File: config.mk
export PLATFORM = asap7
export DESIGN_NAME = cut_bist_driver_flat
export DESIGN_NICKNAME = d
export VERILOG_FILES = /design/src/rtl/cut_bist_if.sv /design/src/rtl/cut_bist.sv /design/src/flat_wrapper.sv
export SDC_FILE = /design/constraint.sdc
export NUM_CORES = 1
export LEC_CHECK = 0
export BUFFER_PORTS_ARGS = -buffer_cell BUFx2_ASAP7_75t_R
export CAP_MARGIN = 20
export CORE_ASPECT_RATIO = 0.6
export CORE_UTILIZATION = 45
export CORNER = BC
export CTS_BUF_LIST = BUFx16f_ASAP7_75t_R
export DETAILED_ROUTE_END_ITERATION = 8
export PLACE_DENSITY = 0.68
export SYNTH_ARGS = -nofsm -noshare
export SYNTH_HDL_FRONTEND = slang
export SYNTH_SLANG_ARGS = --single-unit
File: constraint.sdc
# times in ps, capacitances in fF
create_clock -name clk -period 190 [get_ports clk]
set_input_delay 28.5 -clock clk [delete_from_list [all_inputs] [get_ports clk]]
set_output_delay 28.5 -clock clk [all_outputs]
set_load 2 [all_outputs]
File: src/rtl/cut_bist_if.sv
// Control-side bundle between a test master and the BIST driver:
// start pulse in, status and result out.
interface cut_bist_if #(
  parameter int MISR_W = 8
);
  logic              start;
  logic              busy;
  logic              done;
  logic              pass;
  logic [MISR_W-1:0] signature;
  logic [15:0]       pat_count;

  modport master (output start, input busy, done, pass, signature, pat_count);
  modport slave  (input start, output busy, done, pass, signature, pat_count);
endinterface

File: src/rtl/cut_bist.sv
// BIST wrapper: drives LFSR patterns into a benchmark CUT and compacts its
// responses into a MISR signature that is compared against a golden value.
module cut_bist_driver #(
  parameter int                N_IN      = 5,
  parameter int                N_OUT     = 2,
  parameter logic [N_IN-1:0]   TAPS      = 5'b10010,
  parameter logic [N_IN-1:0]   SEED      = 5'b00001,
  parameter int                PATTERNS  = 31,
  parameter int                MISR_W    = 8,
  parameter logic [MISR_W-1:0] MISR_POLY = 8'h1D,
  parameter logic [MISR_W-1:0] GOLDEN    = 8'h00,
  parameter int                CUT_LAT   = 0
) (
  input  logic             clk,
  input  logic             rst,
  cut_bist_if.slave        ctrl,
  output logic [N_IN-1:0]  cut_in_o,
  input  logic [N_OUT-1:0] cut_out_i
);

  typedef enum logic [1:0] {IDLE = 2'd0, RUN = 2'd1, DRAIN = 2'd2, DONE = 2'd3} state_e;

  localparam logic [15:0] LAST_PAT   = 16'(PATTERNS - 1);
  localparam logic [15:0] LAST_DRAIN = 16'(CUT_LAT - 1);

  state_e              state_q, state_d;
  logic [N_IN-1:0]     lfsr_q, lfsr_d;
  logic [MISR_W-1:0]   misr_q, misr_d;
  logic [15:0]         cnt_q, cnt_d;
  logic [15:0]         drain_q, drain_d;
  logic                pass_q, pass_d;
  logic                busy_q, busy_d;
  logic                done_q, done_d;
  logic                cap_s;

  function automatic logic [N_IN-1:0] lfsr_step(input logic [N_IN-1:0] l);
    return {l[N_IN-2:0], ^(l & TAPS)};
  endfunction

  function automatic logic [MISR_W-1:0] misr_step(input logic [MISR_W-1:0] m,
                                                  input logic [N_OUT-1:0] r);
    logic [MISR_W-1:0] ext;
    ext            = '0;
    ext[N_OUT-1:0] = r;
    return ({m[MISR_W-2:0], 1'b0} ^ (m[MISR_W-1] ? MISR_POLY : {MISR_W{1'b0}})) ^ ext;
  endfunction

  // A pattern applied in RUN reaches the MISR CUT_LAT cycles later.
  if (CUT_LAT == 0) begin : g_comb_cut
    assign cap_s = (state_q == RUN);
  end else begin : g_pipe_cut
    logic [CUT_LAT-1:0] vpipe_q;

    // Capture-valid delay line matching the CUT latency
    always_ff @(posedge clk) begin
      if (rst) begin
        vpipe_q <= '0;
      end else begin
        vpipe_q[0] <= (state_q == RUN);
        for (int i = 1; i < CUT_LAT; i++) begin
          vpipe_q[i] <= vpipe_q[i-1];
        end
      end
    end

    assign cap_s = vpipe_q[CUT_LAT-1];
  end

  // Next-state and datapath update
  always_comb begin
    state_d = state_q;
    lfsr_d  = lfsr_q;
    misr_d  = misr_q;
    cnt_d   = cnt_q;
    drain_d = drain_q;
    pass_d  = pass_q;

    if (cap_s) begin
      misr_d = misr_step(misr_q, cut_out_i);
    end else begin
      misr_d = misr_q;
    end

    case (state_q)
      IDLE, DONE: begin
        if (ctrl.start) begin
          state_d = RUN;
          lfsr_d  = SEED;
          misr_d  = '0;
          cnt_d   = 16'd0;
          drain_d = 16'd0;
          pass_d  = 1'b0;
        end else begin
          state_d = state_q;
        end
      end
      RUN: begin
        cnt_d = cnt_q + 16'd1;
        if (cnt_q == LAST_PAT) begin
          // The final pattern stays on cut_in; no further LFSR advance.
          if (CUT_LAT == 0) begin
            state_d = DONE;
            pass_d  = (misr_d == GOLDEN);
          end else begin
            state_d = DRAIN;
          end
        end else begin
          lfsr_d = lfsr_step(lfsr_q);
        end
      end
      DRAIN: begin
        drain_d = drain_q + 16'd1;
        if (drain_q == LAST_DRAIN) begin
          state_d = DONE;
          pass_d  = (misr_d == GOLDEN);
        end else begin
          state_d = DRAIN;
        end
      end
      default: begin
        state_d = IDLE;
      end
    endcase

    busy_d = (state_d == RUN) || (state_d == DRAIN);
    done_d = (state_d == DONE);
  end

  // State and output registers
  always_ff @(posedge clk) begin
    if (rst) begin
      state_q <= IDLE;
      lfsr_q  <= '0;
      misr_q  <= '0;
      cnt_q   <= 16'd0;
      drain_q <= 16'd0;
      pass_q  <= 1'b0;
      busy_q  <= 1'b0;
      done_q  <= 1'b0;
    end else begin
      state_q <= state_d;
      lfsr_q  <= lfsr_d;
      misr_q  <= misr_d;
      cnt_q   <= cnt_d;
      drain_q <= drain_d;
      pass_q  <= pass_d;
      busy_q  <= busy_d;
      done_q  <= done_d;
    end
  end

  assign cut_in_o       = lfsr_q;
  assign ctrl.busy      = busy_q;
  assign ctrl.done      = done_q;
  assign ctrl.pass      = pass_q;
  assign ctrl.signature = misr_q;
  assign ctrl.pat_count = cnt_q;

endmodule

File: src/flat_wrapper.sv
// flat-port wrapper written by rule: the top's interface ports become plain ports
module cut_bist_driver_flat 
#(
  parameter int                N_IN      = 5,
  parameter int                N_OUT     = 2,
  parameter logic [N_IN-1:0]   TAPS      = 5'b10010,
  parameter logic [N_IN-1:0]   SEED      = 5'b00001,
  parameter int                PATTERNS  = 31,
  parameter int                MISR_W    = 8,
  parameter logic [MISR_W-1:0] MISR_POLY = 8'h1D,
  parameter logic [MISR_W-1:0] GOLDEN    = 8'h00,
  parameter int                CUT_LAT   = 0
)
  (clk, rst, cut_in_o, cut_out_i, ctrl_start, ctrl_busy, ctrl_done, ctrl_pass, ctrl_signature, ctrl_pat_count);
  cut_bist_if #(.MISR_W(MISR_W)) ctrl_i ();
  input  logic clk;
  input  logic rst;
  output logic [N_IN-1:0] cut_in_o;
  input  logic [N_OUT-1:0] cut_out_i;
  input wire logic [$bits(ctrl_i.start)-1:0] ctrl_start;
  output wire logic [$bits(ctrl_i.busy)-1:0] ctrl_busy;
  output wire logic [$bits(ctrl_i.done)-1:0] ctrl_done;
  output wire logic [$bits(ctrl_i.pass)-1:0] ctrl_pass;
  output wire logic [$bits(ctrl_i.signature)-1:0] ctrl_signature;
  output wire logic [$bits(ctrl_i.pat_count)-1:0] ctrl_pat_count;
  assign ctrl_i.start = ctrl_start;
  assign ctrl_busy = ctrl_i.busy;
  assign ctrl_done = ctrl_i.done;
  assign ctrl_pass = ctrl_i.pass;
  assign ctrl_signature = ctrl_i.signature;
  assign ctrl_pat_count = ctrl_i.pat_count;
  cut_bist_driver #(.N_IN(N_IN), .N_OUT(N_OUT), .TAPS(TAPS), .SEED(SEED), .PATTERNS(PATTERNS), .MISR_W(MISR_W), .MISR_POLY(MISR_POLY), .GOLDEN(GOLDEN), .CUT_LAT(CUT_LAT)) u_core (.clk(clk), .rst(rst), .ctrl(ctrl_i), .cut_in_o(cut_in_o), .cut_out_i(cut_out_i));
endmodule
==> qor.csv, run 1 <==
metric;value;unit
ir_worst_vdd;0.00633;V
cp.required;218;ps
ant_nets;0;
cts_max_path_buffers;2;
pwr-share-seq;0.449;
finalWorstSetupSlack;-2.25;ps
drc;0;
swShare;0.237;
cts.sinks;50;
period_needed;192;ps
yosysWarnings;1;
static-leakage-power;33.6;nW
grt-ovfl-total;0;
cp_max_fo;5;
endpoint;u_core.ctrl.pat_count[15];
drt_iter0_drc;80;
p_switching;0.220;mW
drive_above_1_share;0.374;
grt_pass1_vias;2637;
synth.cell_area;38.8;sq um
n_fill_cell;441;
ctsResizeCount;0;
rsz0062_at_grt;true;
critPathKind;register to register;
synth.distinct_cells;32;
status;complete, but fails checks;
violations;setup timing;
dpl.hpwl;631;um
cp-end-kind;register;
num_vias;3022;
cts_tree;built;
fmax;5200;MHz
finalClockSkew;2.17;ps
io_buffer_count;36;
yosysTopAreaCell;DFFHQNx1;
startpoint;u_core.ctrl.pat_count[2];
rows;26;
rr_worst_depth;5;
start_util;0.463;
p_comb_frac;0.123;
synth-main-ff-cell;DFFHQNx1;
grt_util_all_layers;0.0793;
fp.dieW;14.0;um
routabilityCongestion;0.564;
ys_seq_area_frac;0.376;
p_per_area;19300;nW/um^2
htree_levels;2;
synth_seq_cells;50;
finalCritPeriodShare;1.01;
tightest_slew;42.0;ps
startpoint_type;register;
fp.coreArea;83.8;sq um
setup_violations;2;
grt_pass1_wl;1.30;mm
pre_cts_slack;-3.34;ps
synth_area_leaders;DFFHQNx1 (38%), OR3x1 (8.1%), AOI21x1 (5.4%);
io_pins;37;
async_flop_share;0;
fin_hold_ws;15.4;ps
clkPwrFrac;0.428;
arrival;220;ps
reg2reg_to;u_core.ctrl.pat_count[15];
maxCapViolations;0;
netlist.area_leader.share;0.376;
routed_wirelength;831;um
synthCells;315;
grt_start_max_net_pins;18;
fp.dieH;9.19;um
areaGrowthSynthToFinish;23.5;%
cts_root_buf;BUFx16f;
intPower;0.707;mW
dr.pass1.iters;3;
syn_nets;320;
wl_per_cell;1.88;um
clock_latency;33;ps
syn_area_per_cell;0.123;sq um
antenna_cells;0;
hold_viol;0;
tns;-2.46;ps
cts_inserted_buffers;5;
timing.rr.start;u_core.ctrl.pat_count[2];
dieArea;129;sq um
slew_violations;0;
relSlewSlack;0.869;
hp-start;rst;
rrSetupSlack;-2;ps
min_path_type;input pin to register;
viasPerCell;6.84;
clk_pin_slew;9;ps
nets;395;
==> state kept, by name (all words and copies together) (netlist names) <==
name / count
u_core.ctrl.busy: 1
u_core.ctrl.done: 1
u_core.ctrl.pass: 1
u_core.ctrl.pat_count: 16
u_core.ctrl.signature: 8
u_core.cut_in_o: 5
u_core.drain_q: 16
u_core.state_q: 2
==> worst max-delay path, cell delays in order, from the launching register on <==
cell and delay (ps):
DFFHQNx1 38, OR3x1 25, OR5x1 39, OR5x2 49, OR3x1 23, AND3x2 13
==> synth_stat cells (2+ instances only) <==
cell      number
DFFHQNx1      50
INVx1         47
OR3x1         36
AOI21x1       18
BUFx2         17
NAND2x1       16
AO21x1        15
AND3x1        14
NOR2x1        12
OAI21x1       12
OA211x2       11
AND2x2         8
OR4x1          8
XOR2x2         8
OA21x2         7
OR5x1          6
AND4x1         5
OR2x2          4
MAJx2          3
XNOR2x2        3
AND3x2         2
AOI211x1       2
NOR3x1         2
==> worst min-delay path by stage <==
stage,end,slack [ps],cells after the start
2_1_floorplan,u_core.cut_in_o[0],39,1
3_3_place_gp,u_core.cut_in_o[0],40,1
3_5_place_dp,u_core.cut_in_o[0],40,1
4_1_cts,u_core.ctrl.pat_count[10],14,2
5_1_grt,u_core.cut_in_o[0],15,2
6_report,u_core.cut_in_o[0],15,2
==> final cells by class <==
cell class / count / area [sq um] / share of cell area
Clock inverter: 2 / 0.131 / 0.00274
Timing Repair Buffer: 86 / 7.17 / 0.150
Inverter: 48 / 2.11 / 0.0441
Clock buffer: 5 / 1.60 / 0.0335
Sequential cell: 50 / 14.6 / 0.305
Multi-Input combinational cell: 199 / 20.8 / 0.434
Tap cell: 52 / 1.52 / 0.0316
==> power by group through the flow <==
| stage | Combinational, mW | Clock (mW) | Sequential, mW |
|---|---|---|---|
| final | 0.114 | 0.397 | 0.416 |
| after global routing | 0.119 | 0.410 | 0.416 |
| after CTS | 0.110 | 0.400 | 0.416 |
| after detailed placement | 0.110 | 0 | 0.426 |
| after global placement | 0.109 | 0 | 0.426 |
| after floorplan | 0.0858 | 0 | 0.424 |
==> cells in the final DEF (no fill, tap or decap), types with 2 or more instances in the layout <==
cell / netlist / final
XOR2x2: 8 / 8
OA211x2: 11 / 11
OR3x1: 36 / 36
AND3x2: 2 / 2
AOI211x1: 2 / 2
AND2x2: 8 / 8
OR2x2: 4 / 4
MAJx2: 3 / 3
AO21x1: 15 / 15
AOI21x1: 18 / 18
OAI21x1: 12 / 12
BUFx16f: 0 / 5
AND4x1: 5 / 5
BUFx2: 17 / 36
OA21x2: 7 / 7
AND3x1: 14 / 14
DFFHQNx1: 50 / 49
OR5x1: 6 / 6
NOR3x1: 2 / 2
NOR2x1: 12 / 11
INVx1: 47 / 47
INVx2: 1 / 2
BUFx6f: 1 / 3
NAND2x1: 16 / 16
XNOR2x2: 3 / 3
BUFx3: 0 / 47
OR4x1: 8 / 8
==> routing by layer <==
layer,GRT usage,share of wire,routed length (um)
M2,0.221,0.49,408
M3,0.119,0.39,325
M4,0.0310,0.091,76
M7,0,0,0
M5,0.0215,0.025,21
M6,0,0,0
==> repair_timing <==
item | in CTS | in global routing
hold buffers | 0 | 0
setup endpoints to repair | 0 | 8
setup buffers | 0 | 7
==> cells by family after synthesis <==
logic type	after synthesis	share of synthesized area
xor+xnor	11	0.0455
simple gates	116	0.278
flops	50	0.376
fa+ha+maj	3	0.0101
buf+inv	66	0.0902
compound gates	69	0.201
==> per-stage QoR <==
| stage | area (sq um) | utilization | cells | total power [mW] |
|---|---|---|---|---|
| 6_report | 47.9 | 0.572 | 442 | 0.927 |
| 5_1_grt | 47.9 | 0.572 | 442 | 0.945 |
| 4_1_cts | 47.3 | 0.564 | 435 | 0.926 |
| 3_5_place_dp | 45.5 | 0.543 | 428 | 0.536 |
| 3_3_place_gp | 45.5 | 0.543 | 428 | 0.535 |
| 2_1_floorplan | 38.9 | - | 315 | 0.510 |
Note: power is estimated with default switching activity, not from simulation.
==> inputs of run 2 (changes only) <==
ABC_AREA = 1   (was not set)
CTS_BUF_LIST = BUFx8_ASAP7_75t_R   (was BUFx16f_ASAP7_75t_R)
==> run 2 against run 1 <==
Final cell count rose by 9.5%. Clock skew is 1.1 ps higher. Largest power group unchanged. Critical path type unchanged. Wire length is 2.3% lower. Sequential cell count stayed put. Sequential share of layout area is 1.4 points lower. The flow now finishes without violations. Largest cell class unchanged. Via count up 3.5%. Global-route usage decreased by 0.56 points. Die area up 11%. Setup slack improved by 8.4 ps. Core utilization decreased by 4.9 points. Synthesized cell count is 19% higher.
==> qor.csv, run 2 <==
metric;value;unit;change
dr_wl_m3;316;um;-2.8%
ir_worst_vdd;0.00579;V;-8.5%
io_pins;37;;unchanged
final_common_cell;NOR2x1;;
synthCells;375;;+19%
cts_root_buf;BUFx8;;
hold_buffers;0;;unchanged
cts_inserted_buffers;5;;unchanged
cp_max_fo;12;;+7
drive_above_1_share;0.297;;-0.0776
areaGrowthSynthToFinish;14.4;%;
drt_iter0_drc;29;;-64%
n_fill_cell;521;;+18%
cts_setup_buffers;0;;unchanged
synth.distinct_cells;31;;-3.1%
status;finished, final reports clean;;
ctsResizeCount;0;;unchanged
relSlewSlack;0.816;;-0.0531
setup_violations;0;;-2
yosysMostFrequentCell;NOR2x1;;
routed_wirelength;812;um;-2.3%
grt_pass1_wl;1.33;mm;+2.1%
fp.coreArea;95.9;sq um;+15%
grt-ovfl-total;0;;unchanged
tns;0;ps;+2.46 ps
antenna_cells;0;;unchanged
rows;28;;+7.7%
fmax;5440;MHz;+4.6%
synth-main-ff-cell;DFFHQNx1;;
grt_start_max_net_pins;17;;-1
p_per_area;16600;nW/um^2;-14%
arrival;214;ps;-6 ps
dpl.hpwl;638;um;+1.2%
fp.dieH;9.65;um;+4.9%
fin_hold_ws;24.4;ps;+9.08 ps
netlist.area_leader.share;0.332;;-0.0432
pre_cts_slack;5.53;ps;+8.86 ps
routabilityCongestion;0.545;;-3.3%
cp.required;220;ps;+2 ps
grt_util_all_layers;0.0737;;-0.00563
startpoint_type;register;;
hold_viol;0;;unchanged
synth_area_leaders;DFFHQNx1 (33%), NOR2x1 (14%), NAND2x1 (10%);;
yosysTopAreaCell;DFFHQNx1;;
async_flop_share;0;;unchanged
final_cell_mix;NOR2x1 (69), INVx1 (54), NAND2x1 (50), DFFHQNx1 (50), BUFx2 (36);;
drc;0;;unchanged
ys_top_cells_by_count;NOR2x1 (69), INVx1 (54), DFFHQNx1 (50), NAND2x1 (50), AO21x1 (21);;
syn_area_per_cell;0.117;sq um;-5.1%
finalCritPeriodShare;0.967;;-0.0445
tightest_slew;59.0;ps;+17.0 ps
critPathKind;register to register;;
finalClockSkew;3.27;ps;+1.10 ps
maxCapViolations;0;;unchanged
start_util;0.457;;-0.00613
wl_m2;402;um;-1.5%
wl_per_cell;1.68;um;-11%
min_path_type;input pin to register;;
nets;432;;+9.4%
grt_pass1_vias;2867;;+8.7%
cts.sinks;50;;unchanged
num_vias;3129;;+3.5%
fp.dieW;14.7;um;+5.4%
syn_nets;380;;+19%
synth_seq_cells;50;;unchanged
static-leakage-power;31.6;nW;-5.9%
cp-end-kind;register;;
ys_seq_area_frac;0.332;;-0.0432
clock_latency;39;ps;+6 ps
slew_violations;0;;unchanged
ant_nets;0;;unchanged
cts_tree;built;;
finalWorstSetupSlack;6.20;ps;+8.45 ps
cts_max_path_buffers;2;;unchanged
dr_wl_m4;77;um;+1.3%
clk_pin_slew;17;ps;+7 ps
final_cell_count_no_fill;484;;+9.5%
period_needed;184;ps;-8.45 ps
yosysWarnings;1;;unchanged
rsz0062_at_grt;false;;
synth.cell_area;43.9;sq um;+13%
dieArea;142;sq um;+11%
dr.pass1.iters;3;;unchanged
htree_levels;2;;unchanged
placedCellCount;476;;+11%
viasPerCell;6.46;;-5.4%
io_buffer_count;36;;unchanged
## run 2: critical path: stages (launching register included)
cell and delay (ps):
DFFHQNx1 55, INVx4 14, NAND2x2 13, NAND2x2 14, NOR2x2 13, NOR2x2 27
INVx2 22, NOR2x1 11
## run 2: power breakdown
| part | switching (mW) | leakage (nW) | internal (mW) |
|---|---|---|---|
| clock | 0.148 | 1.08 | 0.152 |
| combinational | 0.0707 | 22.3 | 0.0472 |
| sequential | 0.00736 | 8.21 | 0.405 |
| total | 0.226 | 31.6 | 0.605 |
## run 2: layout make-up
cell class                 count  area [sq um]  share of cell area
inverter                      60          2.77              0.0552
multi-input combinational    253          25.3               0.505
tap                           56          1.63              0.0326
timing repair buffer          57          4.58              0.0913
clock inverter                 2         0.204             0.00407
clock buffer                   6          1.05              0.0209
sequential                    50          14.6               0.291
## run 2: path summary, 6_finish.rpt
path	start	end	slack (ps)	depth (start not counted)
setup / recovery	u_core.state_q[0]	u_core.ctrl.signature[0]	6	7
hold / removal	rst	u_core.drain_q[14]	24	3
setup reg to reg	u_core.state_q[0]	u_core.ctrl.signature[0]	6	7
hold reg to reg	u_core.drain_q[15]	u_core.drain_q[15]	37	1
## run 2: cell families (layout without fill, tap and decap cells)
kind of cell,count (synthesis),count (layout),synth area share
DFF,50,50,0.332
AOI/OAI and AO/OA,78,78,0.192
buffers and inverters,72,125,0.0898
xor gates and xnor gates,5,5,0.0183
and+or+nand+nor,170,170,0.368
## run 2: through the flow
stage	util	total power [mW]	cell area (sq um)
floorplan	-	0.521	43.9
CTS	0.523	0.835	50.2
finish	0.523	0.830	50.2
global route	0.523	0.851	50.2
global placement	0.510	0.545	48.9
detailed placement	0.510	0.545	48.9
## run 2: layer usage
| metal | up-vias | part of all wire | global-route usage |
|---|---|---|---|
| M7 | - | 0 | 0 |
| M6 | 0 | 0 | 0 |
| M5 | 0 | 0.018 | 0.0139 |
| M4 | 16 | 0.095 | 0.0280 |
| M3 | 135 | 0.39 | 0.115 |
| M2 | 1699 | 0.50 | 0.203 |
| M1 | 1279 | - | - |
==> inputs of run 3 (changes only) <==
BUFFER_PORTS_ARGS = not set   (was -buffer_cell BUFx2_ASAP7_75t_R)
DONT_BUFFER_PORTS = 1   (was not set)
PLACE_DENSITY = not set   (was 0.68)
==> run 3 against run 2 <==
Core utilization is 2.1 points lower. Critical endpoint is now u_core.cut_in_o[0]. Wire length grew 0.86%. Combinational power shrank 7%. Highest routed layer unchanged.
==> qor.csv, run 3 (synthesis results as in run 2) <==
metric;value;unit;change
areaGrowthSynthToFinish;9.81;%;
p_per_area;16900;nW/um^2;+2.3%
cp_max_fo;7;;-5
max_stage_delay;50;ps;-5 ps
start_util;0.457;;unchanged
holdPathEnd;u_core.drain_q[14];;
timing.rr.start;u_core.state_q[1];;
setup_violations;0;;unchanged
ant_nets;0;;unchanged
min_path_cells;2;;-1
relSlewSlack;0.632;;-0.184
cts.sinks;50;;unchanged
cp.required;220;ps;about the same
clk_pin_slew;14;ps;-2 ps
static-leakage-power;30.2;nW;-4.6%
cp_cell_sequence;INVx3, NOR2x1, BUFx3, OAI21x1, NAND2x2, OAI21x1, AOI21x1;;
n_fill_cell;525;;+0.77%
routabilityCongestion;0.549;;+0.72%
rr_worst_depth;7;;unchanged
cts_inserted_buffers;5;;unchanged
period_needed;182;ps;-2.05 ps
drc;0;;unchanged
finalClockSkew;2.50;ps;-0.766 ps
routed_wirelength;819;um;+0.86%
num_vias;2941;;-6.0%
tightest_slew;118;ps;+58.8 ps
dr_wl_m4;82;um;+6.5%
wl_per_cell;1.80;um;+7.3%
placed_area;46.7;sq um;-4.5%
hp-start;rst;;
grt_start_max_net_pins;22;;+5
dr.pass1.iters;3;;unchanged
fp.dieH;9.65;um;unchanged
dieArea;142;sq um;unchanged
cp_common_cell;OAI21x1;;
final_cell_mix;NOR2x1 (69), INVx1 (54), NAND2x1 (50);;
reg2reg_to;u_core.cut_in_o[0];;
grt_util_all_layers;0.0748;;+0.00112
fin_hold_ws;11.7;ps;-12.8 ps
status;finished, final reports clean;;
startpoint_type;register;;
rows;28;;unchanged
startpoint;u_core.state_q[1];;
cts_root_buf;BUFx8;;
rsz0062_at_grt;true;;
rrSetupSlack;8;ps;+2 ps
cts_max_path_buffers;2;;unchanged
fp.dieW;14.7;um;unchanged
p_total;0.815;mW;-1.8%
slew_violations;0;;unchanged
finalCritPeriodShare;0.957;;-0.0108
io_pins;37;;unchanged
ir_worst_vdd;0.00455;V;-22%
grt-ovfl-total;0;;unchanged
dr_wl_m3;293;um;-7.3%
dpl.hpwl;636;um;-0.42%
grt_pass1_vias;2663;;-7.1%
cpMaxStageDelayCell;DFFHQNx2;;
drive_above_1_share;0.251;;-0.0461
critPathKind;register to register;;
htree_levels;2;;unchanged
hold_viol;0;;unchanged
fmax;5500;MHz;+1.1%
pre_cts_slack;0.263;ps;-5.26 ps
fin_area;48.2;sq um;-4.0%
cts_tree;built;;
final_common_cell;NOR2x1;;
viasPerCell;6.46;;about the same
nets;403;;-6.7%
finalWorstSetupSlack;8.24;ps;+2.05 ps
min_path_type;input pin to register;;
clock_latency;38;ps;about the same
grt_pass1_wl;1.32;mm;-0.90%
cp-end-kind;register;;
arrival;211;ps;-2 ps
maxCapViolations;0;;unchanged
drt_iter0_drc;56;;+93%
antenna_cells;0;;unchanged
wl_m2;417;um;+3.7%
io_buffer_count;0;;-100%
fp.coreArea;95.9;sq um;unchanged
[run 3: cell count changes in the layout (fill, tap and decap cells not counted)]
cell      previous run  this run
BUFx2               36         1
BUFx3               19        24
DFFHQNx1            50        48
DFFHQNx2             0         2
INVx3                2         4
INVx5                2         0
BUFx6f               2         3
[run 3: power breakdown]
part	switching (mW)	internal, mW
Clock	0.143	0.149
Sequential	0.00743	0.406
Combinational	0.0682	0.0420
[run 3: worst max-delay path by stage]
stage                         endpoint  slack, ps  cells after the start
floorplan             u_core.ctrl.busy          1                      6
global placement      u_core.ctrl.pass        0.3                      8
detailed placement    u_core.ctrl.pass        0.3                      8
CTS                   u_core.ctrl.pass          1                      8
global route        u_core.cut_in_o[0]       -0.7                      7
finish              u_core.cut_in_o[0]          8                      7
[run 3: stage by stage]
stage           util  cells  setup TNS (ps)
3_5_place_dp   0.487    444               0
2_1_floorplan      -    375               0
6_report       0.502    455               0
3_3_place_gp   0.487    444               0
4_1_cts        0.500    453               0
5_1_grt        0.502    455          -0.667
[run 3: repair_timing]
action                     in CTS  in global routing
setup buffers                   0                  2
hold buffers                    1                  0
resized for setup               0                  2
hold endpoints to repair       11                  0
setup endpoints to repair       0                  8
[run 3: layout make-up]
| cell class | instances | area, sq um | share of cell area |
|---|---|---|---|
| clock buffer | 6 | 1.05 | 0.0218 |
| clock inverter | 2 | 0.146 | 0.00303 |
| inverter | 60 | 2.77 | 0.0575 |
| multi-input combinational | 253 | 25.3 | 0.526 |
| sequential | 50 | 14.6 | 0.303 |
| tap | 56 | 1.63 | 0.0339 |
| timing repair buffer | 28 | 2.61 | 0.0542 |
[run 3: worst max-delay path, delay by kind of cell (launching register included)]
family | cells | cell delay (ps)
AND/OR/NAND/NOR | 2 | 44
AO/OA/AOI/OAI | 3 | 40
flip-flops | 1 | 50
buffers and inverters | 2 | 36
[run 3: routing by layer]
layer | GRT usage | vias up | part of all wire
M1 | - | 1221 | -
M6 | 0 | 0 | 0
M4 | 0.0336 | 18 | 0.10
M7 | 0 | - | 0
M3 | 0.110 | 119 | 0.36
M2 | 0.205 | 1583 | 0.51
M5 | 0.0206 | 0 | 0.031
